==> src/rtl/i2c_target.sv <==
// i2c_target: I2C target with a 16-byte buffer shared by receive and transmit, plus a CPU register map.
// Define I2C_TARGET_GLITCH_FILTER_EN to add a 3-sample level filter behind the SCL/SDA synchronizers.
module i2c_target #(
  parameter logic [15:0] DEVICE_ID      = 16'h0,
  parameter logic [7:0]  DEVICE_TYPE    = 8'hA,
  parameter logic [6:0]  TARGET_ADDRESS = 7'h42
) (
  input  logic        cpu_clock,
  input  logic        reset,
  input  logic        write_enable,
  input  logic        is_control,
  input  logic [7:0]  short_address,
  input  logic [15:0] cpu_data_in,
  output logic [15:0] cpu_data_out,
  input  logic        SCL_in,
  input  logic        SDA_in,
  output logic        SDA_out,
  output logic        SDA_enable
);
  localparam int unsigned BUF_BYTES = 16;
  localparam int unsigned PTR_W     = 5;

  typedef enum logic [2:0] {
    IDLE, ADDR, ADDR_ACK, RX_BYTE, RX_ACK, TX_BYTE, TX_ACK, IGNORE
  } state_t;

  state_t            state_q, state_d;
  logic [1:0]        scl_sync, sda_sync;
  logic              scl_lvl, sda_lvl, scl_prev, sda_prev;
  logic              scl_rise, scl_fall, start_det, stop_det;
  logic [7:0]        shift_q, rx_byte, tx_byte;
  logic [2:0]        bit_cnt;
  logic              ack_phase, ack_ok, sda_en_d;
  logic [PTR_W-1:0]  ptr_q, rx_count;
  logic              overflow, read_done, busy;
  logic [6:0]        own_addr, addr_active;
  logic [7:0]        buffer [BUF_BYTES];
  logic [2:0]        cpu_word;
  logic              cpu_is_buf;
  logic              unused_addr_bits;

  // Two-flop synchronizers, idle-high
  always_ff @(posedge cpu_clock) begin
    if (reset) begin
      scl_sync <= 2'b11;
      sda_sync <= 2'b11;
    end else begin
      scl_sync <= {scl_sync[0], SCL_in};
      sda_sync <= {sda_sync[0], SDA_in};
    end
  end

`ifdef I2C_TARGET_GLITCH_FILTER_EN
  logic [1:0] scl_hist, sda_hist;
  // A level is accepted only once three consecutive samples agree
  always_ff @(posedge cpu_clock) begin
    if (reset) begin
      scl_hist <= 2'b11;
      sda_hist <= 2'b11;
      scl_lvl  <= 1'b1;
      sda_lvl  <= 1'b1;
    end else begin
      scl_hist <= {scl_hist[0], scl_sync[1]};
      sda_hist <= {sda_hist[0], sda_sync[1]};
      if (scl_sync[1] == scl_hist[0] && scl_hist[0] == scl_hist[1]) scl_lvl <= scl_sync[1];
      if (sda_sync[1] == sda_hist[0] && sda_hist[0] == sda_hist[1]) sda_lvl <= sda_sync[1];
    end
  end
`else
  assign scl_lvl = scl_sync[1];
  assign sda_lvl = sda_sync[1];
`endif

  always_ff @(posedge cpu_clock) begin
    if (reset) begin
      scl_prev <= 1'b1;
      sda_prev <= 1'b1;
    end else begin
      scl_prev <= scl_lvl;
      sda_prev <= sda_lvl;
    end
  end

  assign scl_rise   = scl_lvl & ~scl_prev;
  assign scl_fall   = ~scl_lvl & scl_prev;
  assign start_det  = scl_lvl & scl_prev & sda_prev & ~sda_lvl;
  assign stop_det   = scl_lvl & scl_prev & ~sda_prev & sda_lvl;
  assign rx_byte    = {shift_q[6:0], sda_lvl};
  assign tx_byte    = buffer[ptr_q[3:0]];
  assign busy       = (state_q != IDLE);
  assign cpu_word   = 3'(short_address[3:0] - 4'd4);
  assign cpu_is_buf = (short_address[3:2] == 2'b01) || (short_address[3:2] == 2'b10);
  assign unused_addr_bits = ^short_address[7:4];

  // State register and registered bus outputs
  always_ff @(posedge cpu_clock) begin
    if (reset) begin
      state_q    <= IDLE;
      SDA_enable <= 1'b0;
      SDA_out    <= 1'b0;
    end else begin
      state_q    <= state_d;
      SDA_enable <= sda_en_d;
      SDA_out    <= 1'b0;
    end
  end

  // Next-state logic; START and STOP override every state
  always_comb begin
    state_d = state_q;
    if (start_det) begin
      state_d = ADDR;
    end else if (stop_det) begin
      state_d = IDLE;
    end else begin
      case (state_q)
        ADDR:     if (scl_rise && bit_cnt == 3'd7)
                    state_d = (rx_byte[7:1] == addr_active) ? ADDR_ACK : IGNORE;
        ADDR_ACK: if (scl_fall && ack_phase) state_d = shift_q[0] ? TX_BYTE : RX_BYTE;
        RX_BYTE:  if (scl_rise && bit_cnt == 3'd7) state_d = RX_ACK;
        RX_ACK:   if (scl_fall && ack_phase) state_d = RX_BYTE;
        TX_BYTE:  if (scl_fall && bit_cnt == 3'd7) state_d = TX_ACK;
        TX_ACK: begin
          if (scl_rise && sda_lvl) state_d = IGNORE;
          else if (scl_fall && ack_phase) state_d = TX_BYTE;
        end
        default: state_d = state_q;
      endcase
    end
  end

  // SDA drive decision; only SCL falling may assert or release it (START/STOP release)
  always_comb begin
    sda_en_d = SDA_enable;
    if (start_det || stop_det) begin
      sda_en_d = 1'b0;
    end else if (scl_fall) begin
      case (state_q)
        ADDR_ACK: sda_en_d = !ack_phase ? 1'b1 : (shift_q[0] & ~tx_byte[7]);
        RX_ACK:   sda_en_d = !ack_phase & ack_ok;
        TX_BYTE:  sda_en_d = (bit_cnt == 3'd7) ? 1'b0 : ~shift_q[6];
        TX_ACK:   sda_en_d = ack_phase & ~tx_byte[7];
        default:  sda_en_d = 1'b0;
      endcase
    end
  end

  // Datapath: CPU writes first so a same-cycle bus store to the same byte wins.
  // ack_phase: in *_ACK of address/rx it marks the drive half; in TX_ACK it marks an ACK received.
  always_ff @(posedge cpu_clock) begin
    if (reset) begin
      shift_q     <= '0;
      bit_cnt     <= '0;
      ack_phase   <= 1'b0;
      ack_ok      <= 1'b0;
      ptr_q       <= '0;
      rx_count    <= '0;
      overflow    <= 1'b0;
      read_done   <= 1'b0;
      own_addr    <= TARGET_ADDRESS;
      addr_active <= TARGET_ADDRESS;
      buffer      <= '{default: '0};
    end else begin
      if (write_enable && is_control) begin
        if (short_address[3:0] == 4'd2) own_addr <= cpu_data_in[6:0];
        if (short_address[3:0] == 4'd3) begin
          rx_count  <= '0;
          overflow  <= 1'b0;
          read_done <= 1'b0;
        end
        if (cpu_is_buf) begin
          buffer[{cpu_word, 1'b0}] <= cpu_data_in[7:0];
          buffer[{cpu_word, 1'b1}] <= cpu_data_in[15:8];
        end
      end
      if (start_det) begin
        ptr_q       <= '0;
        bit_cnt     <= '0;
        ack_phase   <= 1'b0;
        addr_active <= own_addr;
      end else if (stop_det) begin
        bit_cnt   <= '0;
        ack_phase <= 1'b0;
      end else begin
        case (state_q)
          ADDR, RX_BYTE: if (scl_rise) begin
            shift_q <= rx_byte;
            bit_cnt <= bit_cnt + 3'd1;
            if (state_q == RX_BYTE && bit_cnt == 3'd7) begin
              if (ptr_q < PTR_W'(BUF_BYTES)) begin
                buffer[ptr_q[3:0]] <= rx_byte;
                ptr_q    <= ptr_q + PTR_W'(1);
                rx_count <= ptr_q + PTR_W'(1);
                ack_ok   <= 1'b1;
              end else begin
                overflow <= 1'b1;
                ack_ok   <= 1'b0;
              end
            end
          end
          ADDR_ACK, RX_ACK: if (scl_fall) begin
            if (!ack_phase) begin
              ack_phase <= 1'b1;
            end else begin
              ack_phase <= 1'b0;
              bit_cnt   <= '0;
              if (state_q == ADDR_ACK && shift_q[0]) shift_q <= tx_byte;
            end
          end
          TX_BYTE: if (scl_fall) begin
            shift_q <= {shift_q[6:0], 1'b0};
            bit_cnt <= bit_cnt + 3'd1;
          end
          TX_ACK: begin
            if (scl_rise) begin
              if (!sda_lvl) begin
                ack_phase <= 1'b1;
                ptr_q     <= {1'b0, ptr_q[3:0] + 4'd1};
              end else begin
                read_done <= 1'b1;
              end
            end else if (scl_fall && ack_phase) begin
              ack_phase <= 1'b0;
              bit_cnt   <= '0;
              shift_q   <= tx_byte;
            end
          end
          default: ;
        endcase
      end
    end
  end

  // Zero-latency register read mux
  always_comb begin
    cpu_data_out = 16'h0;
    if (is_control) begin
      case (short_address[3:0])
        4'd0: cpu_data_out = DEVICE_ID;
        4'd1: cpu_data_out = {8'h0, DEVICE_TYPE};
        4'd2: cpu_data_out = {9'h0, own_addr};
        4'd3: cpu_data_out = {5'h0, read_done, overflow, busy, 3'h0, rx_count};
        default:
          if (cpu_is_buf) cpu_data_out = {buffer[{cpu_word, 1'b1}], buffer[{cpu_word, 1'b0}]};
      endcase
    end
  end
endmodule

==> config.mk <==
export PLATFORM = ihp-sg13g2
export DESIGN_NAME = i2c_target
export DESIGN_NICKNAME = d
export VERILOG_FILES = /design/src/rtl/i2c_target.sv
export SDC_FILE = /design/constraint.sdc
export NUM_CORES = 1
export LEC_CHECK = 0
export ABC_AREA = 1
export BUFFER_PORTS_ARGS = -buffer_cell sg13g2_buf_2
export CAP_MARGIN = 20
export CORE_AREA = 24 24 225 228
export DETAILED_ROUTE_END_ITERATION = 8
export DIE_AREA = 0 0 249 252
export HOLD_SLACK_MARGIN = 0.02
export PLACE_DENSITY = 0.83
export SYNTH_ARGS = -nofsm -noshare
export SYNTH_HDL_FRONTEND = slang
export SYNTH_SLANG_ARGS = --single-unit
==> constraint.sdc <==
create_clock -name cpu_clock -period 1.6 [get_ports cpu_clock]
set_input_delay 0.08 -clock cpu_clock [delete_from_list [all_inputs] [get_ports cpu_clock]]
set_output_delay 0.08 -clock cpu_clock [all_outputs]
set_load 0.01 [all_outputs]
==> results of run 1 <==
[kinds of logic (layout without fill, tap and decap cells)]
family	after synthesis	count (layout)
simple gates	894	894
other cells	2	177
flops	176	176
xor+xnor	8	8
compound gates	435	435
buf+inv	225	421
mux	7	7
[layer usage]
metal / up-vias / track usage / wire (um)
Metal3: 989 / 0.2047 / 27510
Metal1: 6506 / - / -
Metal2: 6237 / 0.2948 / 25850
Metal4: 55 / 0.01159 / 6994
Metal5: - / 0 / 461
[worst min-delay path, cell delays in order]
cell	delay, ns
sg13g2_buf_2	0.14
sg13g2_nand2_1	0.07
sg13g2_nand2_1	0.06
sg13g2_nand2_1	0.04
sg13g2_a21oi_1	0.05
[cells in the mapped netlist, types with 2 or more instances]
| cell | instances | area, um2 |
|---|---|---|
| sg13g2_nand3_1 | 132 | 1198 |
| sg13g2_a21oi_2 | 8 | 116.1 |
| sg13g2_a21o_1 | 3 | 38.10 |
| sg13g2_mux2_1 | 7 | 127.0 |
| sg13g2_nor2_2 | 5 | 54.43 |
| sg13g2_nand2b_1 | 20 | 181.4 |
| sg13g2_nor3_2 | 7 | 114.3 |
| sg13g2_nor3_1 | 52 | 471.7 |
| sg13g2_and2_1 | 2 | 18.14 |
| sg13g2_inv_1 | 73 | 397.4 |
| sg13g2_nand2_1 | 419 | 3041 |
| sg13g2_nor2_1 | 214 | 1553 |
| sg13g2_buf_2 | 29 | 263.1 |
| sg13g2_nand2_2 | 9 | 97.98 |
| sg13g2_buf_1 | 83 | 602.4 |
| sg13g2_a21oi_1 | 206 | 1869 |
| sg13g2_buf_4 | 17 | 246.8 |
| sg13g2_nand3b_1 | 2 | 25.40 |
| sg13g2_nor2b_1 | 29 | 263.1 |
| sg13g2_a221oi_1 | 7 | 101.6 |
| sg13g2_inv_2 | 13 | 94.35 |
| sg13g2_a22oi_1 | 72 | 781.1 |
| sg13g2_o21ai_1 | 139 | 1261 |
| sg13g2_buf_8 | 9 | 212.3 |
| sg13g2_xnor2_1 | 7 | 101.6 |
| sg13g2_dfrbpq_1 | 176 | 8622 |
[cell usage in the layout (no fill, tap or decap), drive strengths merged]
cell         count
a22oi           72
nor3            59
tielo            1
mux2             7
tiehi          176
dlygate4sd3     10
a21oi          214
a221oi           7
or2              1
xnor2            7
nor2b           30
nand3b           2
nor2           219
nand3          132
nand2          428
a21o             3
inv            103
xor2             1
buf            308
nand2b          20
and2             2
dfrbpq         176
o21ai          139
nor4             1
[timing repair]
action | 4_1_cts | 5_1_grt
resized for setup | 0 | 7
endpoints found under the setup margin | 0 | 29
endpoints found under the hold margin | 17 | 0
setup buffers | 0 | 10
hold buffers | 10 | 0
[sequential cells by signal, summed over array words and instances (netlist names)]
name and cells:
SDA_enable 1, ack_ok 1, ack_phase 1, addr_active 7, bit_cnt 3, buffer 128
overflow 1, own_addr 7, ptr_q 5, read_done 1, rx_count 5, scl_prev 1
scl_sync 2, sda_prev 1, sda_sync 2, shift_q 7, state_q 3
[final cells by class]
class	instances	area share
Multi-Input combinational cell	1344	0.4448
Sequential cell	176	0.3339
Timing Repair Buffer	269	0.09036
Clock buffer	49	0.05825
Tie cell	177	0.04975
Inverter	87	0.01953
Clock inverter	16	0.003373
[worst min path at each step]
stage,start,endpoint,slack [ns],depth (start not counted)
4_1_cts,cpu_data_in[7],buffer[47],0.06,5
3_3_place_gp,SCL_in,scl_sync[0],0.24,2
2_1_floorplan,SCL_in,scl_sync[0],0.18,1
3_5_place_dp,SCL_in,scl_sync[0],0.25,2
6_report,cpu_data_in[7],buffer[63],0.1,5
5_1_grt,cpu_data_in[7],buffer[127],0.08,5
[where the power goes]
part / total (mW) / internal, mW / switching [mW]
Combinational: 2.14 / 0.626 / 1.52
Clock: 4.55 / 3.00 / 1.55
Sequential: 6.30 / 6.18 / 0.120
[per-stage QoR]
| stage | setup slack, ns | utilization | instance area, um2 | cells |
|---|---|---|---|---|
| 6_report | 0.08747 | 0.6424 | 25820 | 2118 |
| 2_1_floorplan | 0.2921 | - | 23200 | 1922 |
| 3_5_place_dp | 0.04036 | 0.5956 | 23940 | 2033 |
| 5_1_grt | -0.008590 | 0.6424 | 25820 | 2118 |
| 3_3_place_gp | 0.1427 | 0.5956 | 23940 | 2033 |
| 4_1_cts | 0.02400 | 0.6393 | 25700 | 2108 |
==> results.json, run 1 <==
{
  "outcome": "complete, but fails checks",
  "violations": "max-fanout violations",
  "irDropWorstVdd_uv": 15170,
  "ratio_of_cells_with_drive_above_1_in_the_final_layout": 0.08404,
  "synth_comb_area_leader": "simple AND/OR/NAND/NOR gates",
  "design.portCount": 48,
  "well_tap_count": 0,
  "reg2reg_from": "state_q[0]",
  "drt_first_iter_violations": 1357,
  "critical_path.top_delay_family": "buffers and inverters",
  "first_global_vias": 12350,
  "grt_max_degree": 17,
  "num-nets-final": 2134,
  "grt_usage": 0.1255,
  "placement_rows": 53,
  "worst_r2r_endpoint": "buffer[121]",
  "multi_input_comb_area_um2": 11490,
  "critPathLaunchType": "primary input",
  "worstHoldPathType": "in2reg",
  "post_synth_mux_area_share": 0.005793,
  "dp.final_hpwl_um": 47160,
  "dominantRegCellSynth": "sg13g2_dfrbpq_1",
  "tritoncts": "done",
  "setup_tns_final_ns": 0,
  "drtPass1Iterations": 5,
  "synthesis.area_um2": 21930,
  "grt_setup_unrepaired": "yes",
  "ys_ff_latch": 176,
  "io_buffer_count": 42,
  "overall_overflow_remaining_after_global_route": 0,
  "design_power_total_mw": 12.99,
  "cp-startpoint": "short_address[1]",
  "route.detailed.wl_per_inst_um": 28.72,
  "critical_path.cell_chain": "buf_2 -> nand2_1 -> inv_1 -> buf_1 -> a22oi_1 -> nor2_1 -> nor4_1 -> nor2_1 -> buf_2",
  "post_synth_and_or_nand_nor_area_fraction": 0.3216,
  "grt_first_pass_wirelength_um": 90630,
  "clkLatencyLatePin_ns": 0.38,
  "tritoncts_num_sinks": 176,
  "cp_slowest_cell": "sg13g2_inv_1",
  "slowest_delay_ns": 0.23,
  "layout-area-overhead-vs-synth_pct": 17.77,
  "die_area_um2": 62750,
  "postSynthAreaPerCell_um2": 12.55,
  "worst_slew_pin_tran_ns": 0.3311,
  "critical_path_depth": 9,
  "rrSetupSlack_ns": 0.09,
  "post-route-period-util": 0.9453,
  "synth.distinct_cells": 33,
  "grt_antenna_before_repair": 0,
  "post-route-drc-count": 0,
  "timing.final.max_slew_violations": 0,
  "cp-end-kind": "output port",
  "fanout_violations": 1,
  "drtAntennaViolNets": 0,
  "postSynthCellCount": 1747,
  "fin_skew_ns": 0.01020,
  "cp-endpoint": "cpu_data_out[10]",
  "clk_pin_slew_worst_paths_ns": 0.03,
  "synth-xor-area-share": 0.005296,
  "wire_length_after_detailed_routing_um": 60820,
  "crit_required_ns": 1.52,
  "max_slew_margin": 0.8680,
  "ys.warnings.count": 1,
  "synth_seq_area_share": 0.3933,
  "tritoncts.num_buffers": 49,
  "floorplan.die.height_um": 252,
  "insertedDiodeCount": 0,
  "critical_path_peak_fanout": 8,
  "num_vias": 13790,
  "hold_slack_ns": 0.09928,
  "r2r.worst_path.cells": 12,
  "ctsHtreeMaxLevel": 5,
  "setup_viol_count_final": 0,
  "layout.area.seq_um2": 8622,
  "buffers_inverters_on_critical_path": 4,
  "gp_congestion": 0.6452,
  "clockRootBuffer": "sg13g2_buf_8",
  "cp_arrival_ns": 1.43,
  "achievable-frequency_mhz": 661.1,
  "power.static_leakage_nw": 1027,
  "number_of_buffers_between_clock_root_and_the_deepest_sink": 3,
  "core_area_um2": 40200,
  "hold_viol": 0,
  "die-width_um": 249,
  "crit_type": "in2out",
  "fill_cells": 2102,
  "min_period_ns": 1.513,
  "avgViaCountPerCell": 6.509,
  "synth_compound_gate_area_share": 0.1901,
  "start_util": 0.5455,
  "power.density_nw_per_um2": 503.1,
  "max_capacitance_violation_count": 0
}
(Power assumes the default switching activity.)
==> run 2, diff against run 1 <==
Settings changed: REMOVE_ABC_BUFFERS set to 1.
==> results.json, run 2 (synthesis results as in run 1) <==
{
  "die_area_um2": 62750,
  "clock_power_frac": 0.350,
  "layout-area-overhead-vs-synth_pct": 19.32,
  "fanout_violations": 1,
  "share_seq_of_total_power": 0.484,
  "power.density_nw_per_um2": 496.8,
  "io_buffer_count": 42,
  "cp_slowest_cell": "sg13g2_dfrbpq_1",
  "max_capacitance_violation_count": 0,
  "largest_register_ffs": 128,
  "power.static_leakage_nw": 999.6,
  "setup_tns_final_ns": 0,
  "tritoncts": "done",
  "number_of_buffers_between_clock_root_and_the_deepest_sink": 3,
  "final_cells": 2153,
  "critical_path_peak_fanout": 8,
  "hold_slack_ns": 0.04628,
  "buffers_inverters_on_critical_path": 1,
  "crit_type": "reg2reg",
  "ctsHtreeMaxLevel": 5,
  "multi_input_comb_area_um2": 11500,
  "grt_usage": 0.1292,
  "num_vias": 14270,
  "power.net_switching_mw": 3.224,
  "crit_required_ns": 1.86,
  "outcome": "complete, but fails checks",
  "cp_arrival_ns": 1.82,
  "max_flop_register": "buffer",
  "final_common_cell": "sg13g2_nand2_1",
  "start_util": 0.5455,
  "placement_rows": 53,
  "tritoncts.num_buffers": 49,
  "overall_overflow_remaining_after_global_route": 0,
  "avgViaCountPerCell": 6.627,
  "timing.final.max_slew_violations": 0,
  "layout.cells.most_common_list": "sg13g2_nand2_1, sg13g2_nor2_1, sg13g2_a21oi_1, sg13g2_buf_1, sg13g2_tiehi",
  "grt_antenna_before_repair": 0,
  "hold_viol": 0,
  "drt_first_iter_violations": 1305,
  "die-width_um": 249,
  "post-route-period-util": 0.9762,
  "clk_pin_slew_worst_paths_ns": 0.03,
  "grt_setup_unrepaired": "yes",
  "achievable-frequency_mhz": 640.2,
  "clockRootBuffer": "sg13g2_buf_8",
  "irDropWorstVdd_uv": 23690,
  "grt_first_pass_wirelength_um": 93430,
  "internal_power_mw": 9.774,
  "min_period_ns": 1.562,
  "post-route-drc-count": 0,
  "max_slew_margin": 0.8688,
  "insertedDiodeCount": 0,
  "critPathLaunchType": "register",
  "drtAntennaViolNets": 0,
  "gp_congestion": 0.6374,
  "num-nets-final": 2169,
  "wire_length_after_detailed_routing_um": 63290,
  "clkLatencyLatePin_ns": 0.38,
  "fill_cells": 2107,
  "worstHoldPathType": "in2reg",
  "well_tap_count": 0,
  "dp_cells": 2053,
  "worst_slack_ns": 0.03808,
  "floorplan.die.height_um": 252,
  "drtPass1Iterations": 5,
  "core_area_um2": 40200,
  "tritoncts_num_sinks": 176,
  "critical_path.top_delay_family": "simple AND/OR/NAND/NOR gates",
  "worst_slew_pin_tran_ns": 0.3291,
  "power_frac_comb": 0.165,
  "placed_cell_area_um2": 24070,
  "route.detailed.wl_per_inst_um": 29.40,
  "violations": "max-fanout violations",
  "cp-end-kind": "register",
  "fin_skew_ns": 0.009513,
  "ratio_of_cells_with_drive_above_1_in_the_final_layout": 0.08964,
  "first_global_vias": 12700,
  "dp.final_hpwl_um": 48390,
  "slowest_delay_ns": 0.21,
  "layout.area.seq_um2": 8626,
  "netSwitchingFraction": 0.2480,
  "fin_area_um2": 26160,
  "design.portCount": 48,
  "setup_viol_count_final": 0,
  "grt_max_degree": 17,
  "critical_path.cell_chain": "nor2_1 -> nand2_1 -> nand2_1 -> buf_1 -> nor2b_1 -> nand3_1 -> a21oi_1 -> nor2_1",
  "dp_worst_setup_slack_ns": -0.01300
}
run 2: layer usage:
metal,share of wire,up-vias,global-route usage,wire length (um)
Metal5,0.0094,-,0.001656,598
Metal2,0.44,6334,0.3171,27920
Metal4,0.15,73,0.02644,9679
Metal1,-,6588,-,-
Metal3,0.40,1272,0.1867,25090
run 2: final timing paths:
| check | slack [ns] | endpoint | depth (start not counted) | startpoint |
|---|---|---|---|---|
| worst min register to register | 0.26 | scl_sync[1] | 1 | scl_sync[0] |
| worst max-delay path | 0.04 | shift_q[4] | 8 | state_q[1] |
| worst min-delay path | 0.05 | buffer[59] | 5 | cpu_data_in[3] |
| worst max register to register | 0.04 | shift_q[4] | 8 | state_q[1] |
run 2: through the flow:
| step | total power [mW] | utilization |
|---|---|---|
| floorplan | 7.432 | - |
| global placement | 8.264 | 0.5988 |
| detailed placement | 8.313 | 0.5988 |
| CTS | 12.90 | 0.6427 |
| global route | 13.39 | 0.6509 |
| finish | 13.00 | 0.6509 |
run 2: tightest hold or removal path, delay by kind of cell:
| family | cells | cell delay [ns] |
|---|---|---|
| AOI/OAI and AO/OA | 1 | 0.06 |
| buffers and inverters | 1 | 0.09 |
| and+or+nand+nor | 3 | 0.15 |
run 2: power by group through the flow:
stage / combinational, mW / clock, mW / sequential [mW]
floorplan: 1.11 / 0 / 6.32
global placement: 1.93 / 0 / 6.33
detailed placement: 1.97 / 0 / 6.34
CTS: 2.05 / 4.55 / 6.29
global route: 2.33 / 4.76 / 6.31
finish: 2.15 / 4.55 / 6.30
run 2: what timing repair did:
item,in CTS,in global routing
pin swaps,1,10
endpoints found under the hold margin,11,0
endpoints found under the setup margin,6,99
setup buffers,1,25
hold buffers,9,0
resized for setup,3,35
gates cloned,0,0
run 2: final cells by class:
type | count | share of cell area
clock inverters | 16 | 0.003329
inverters | 87 | 0.01928
multi-input cells | 1344 | 0.4394
clock buffers | 49 | 0.05749
repair buffers | 304 | 0.1017
flip-flops and latches | 176 | 0.3297
tie cells | 177 | 0.04910
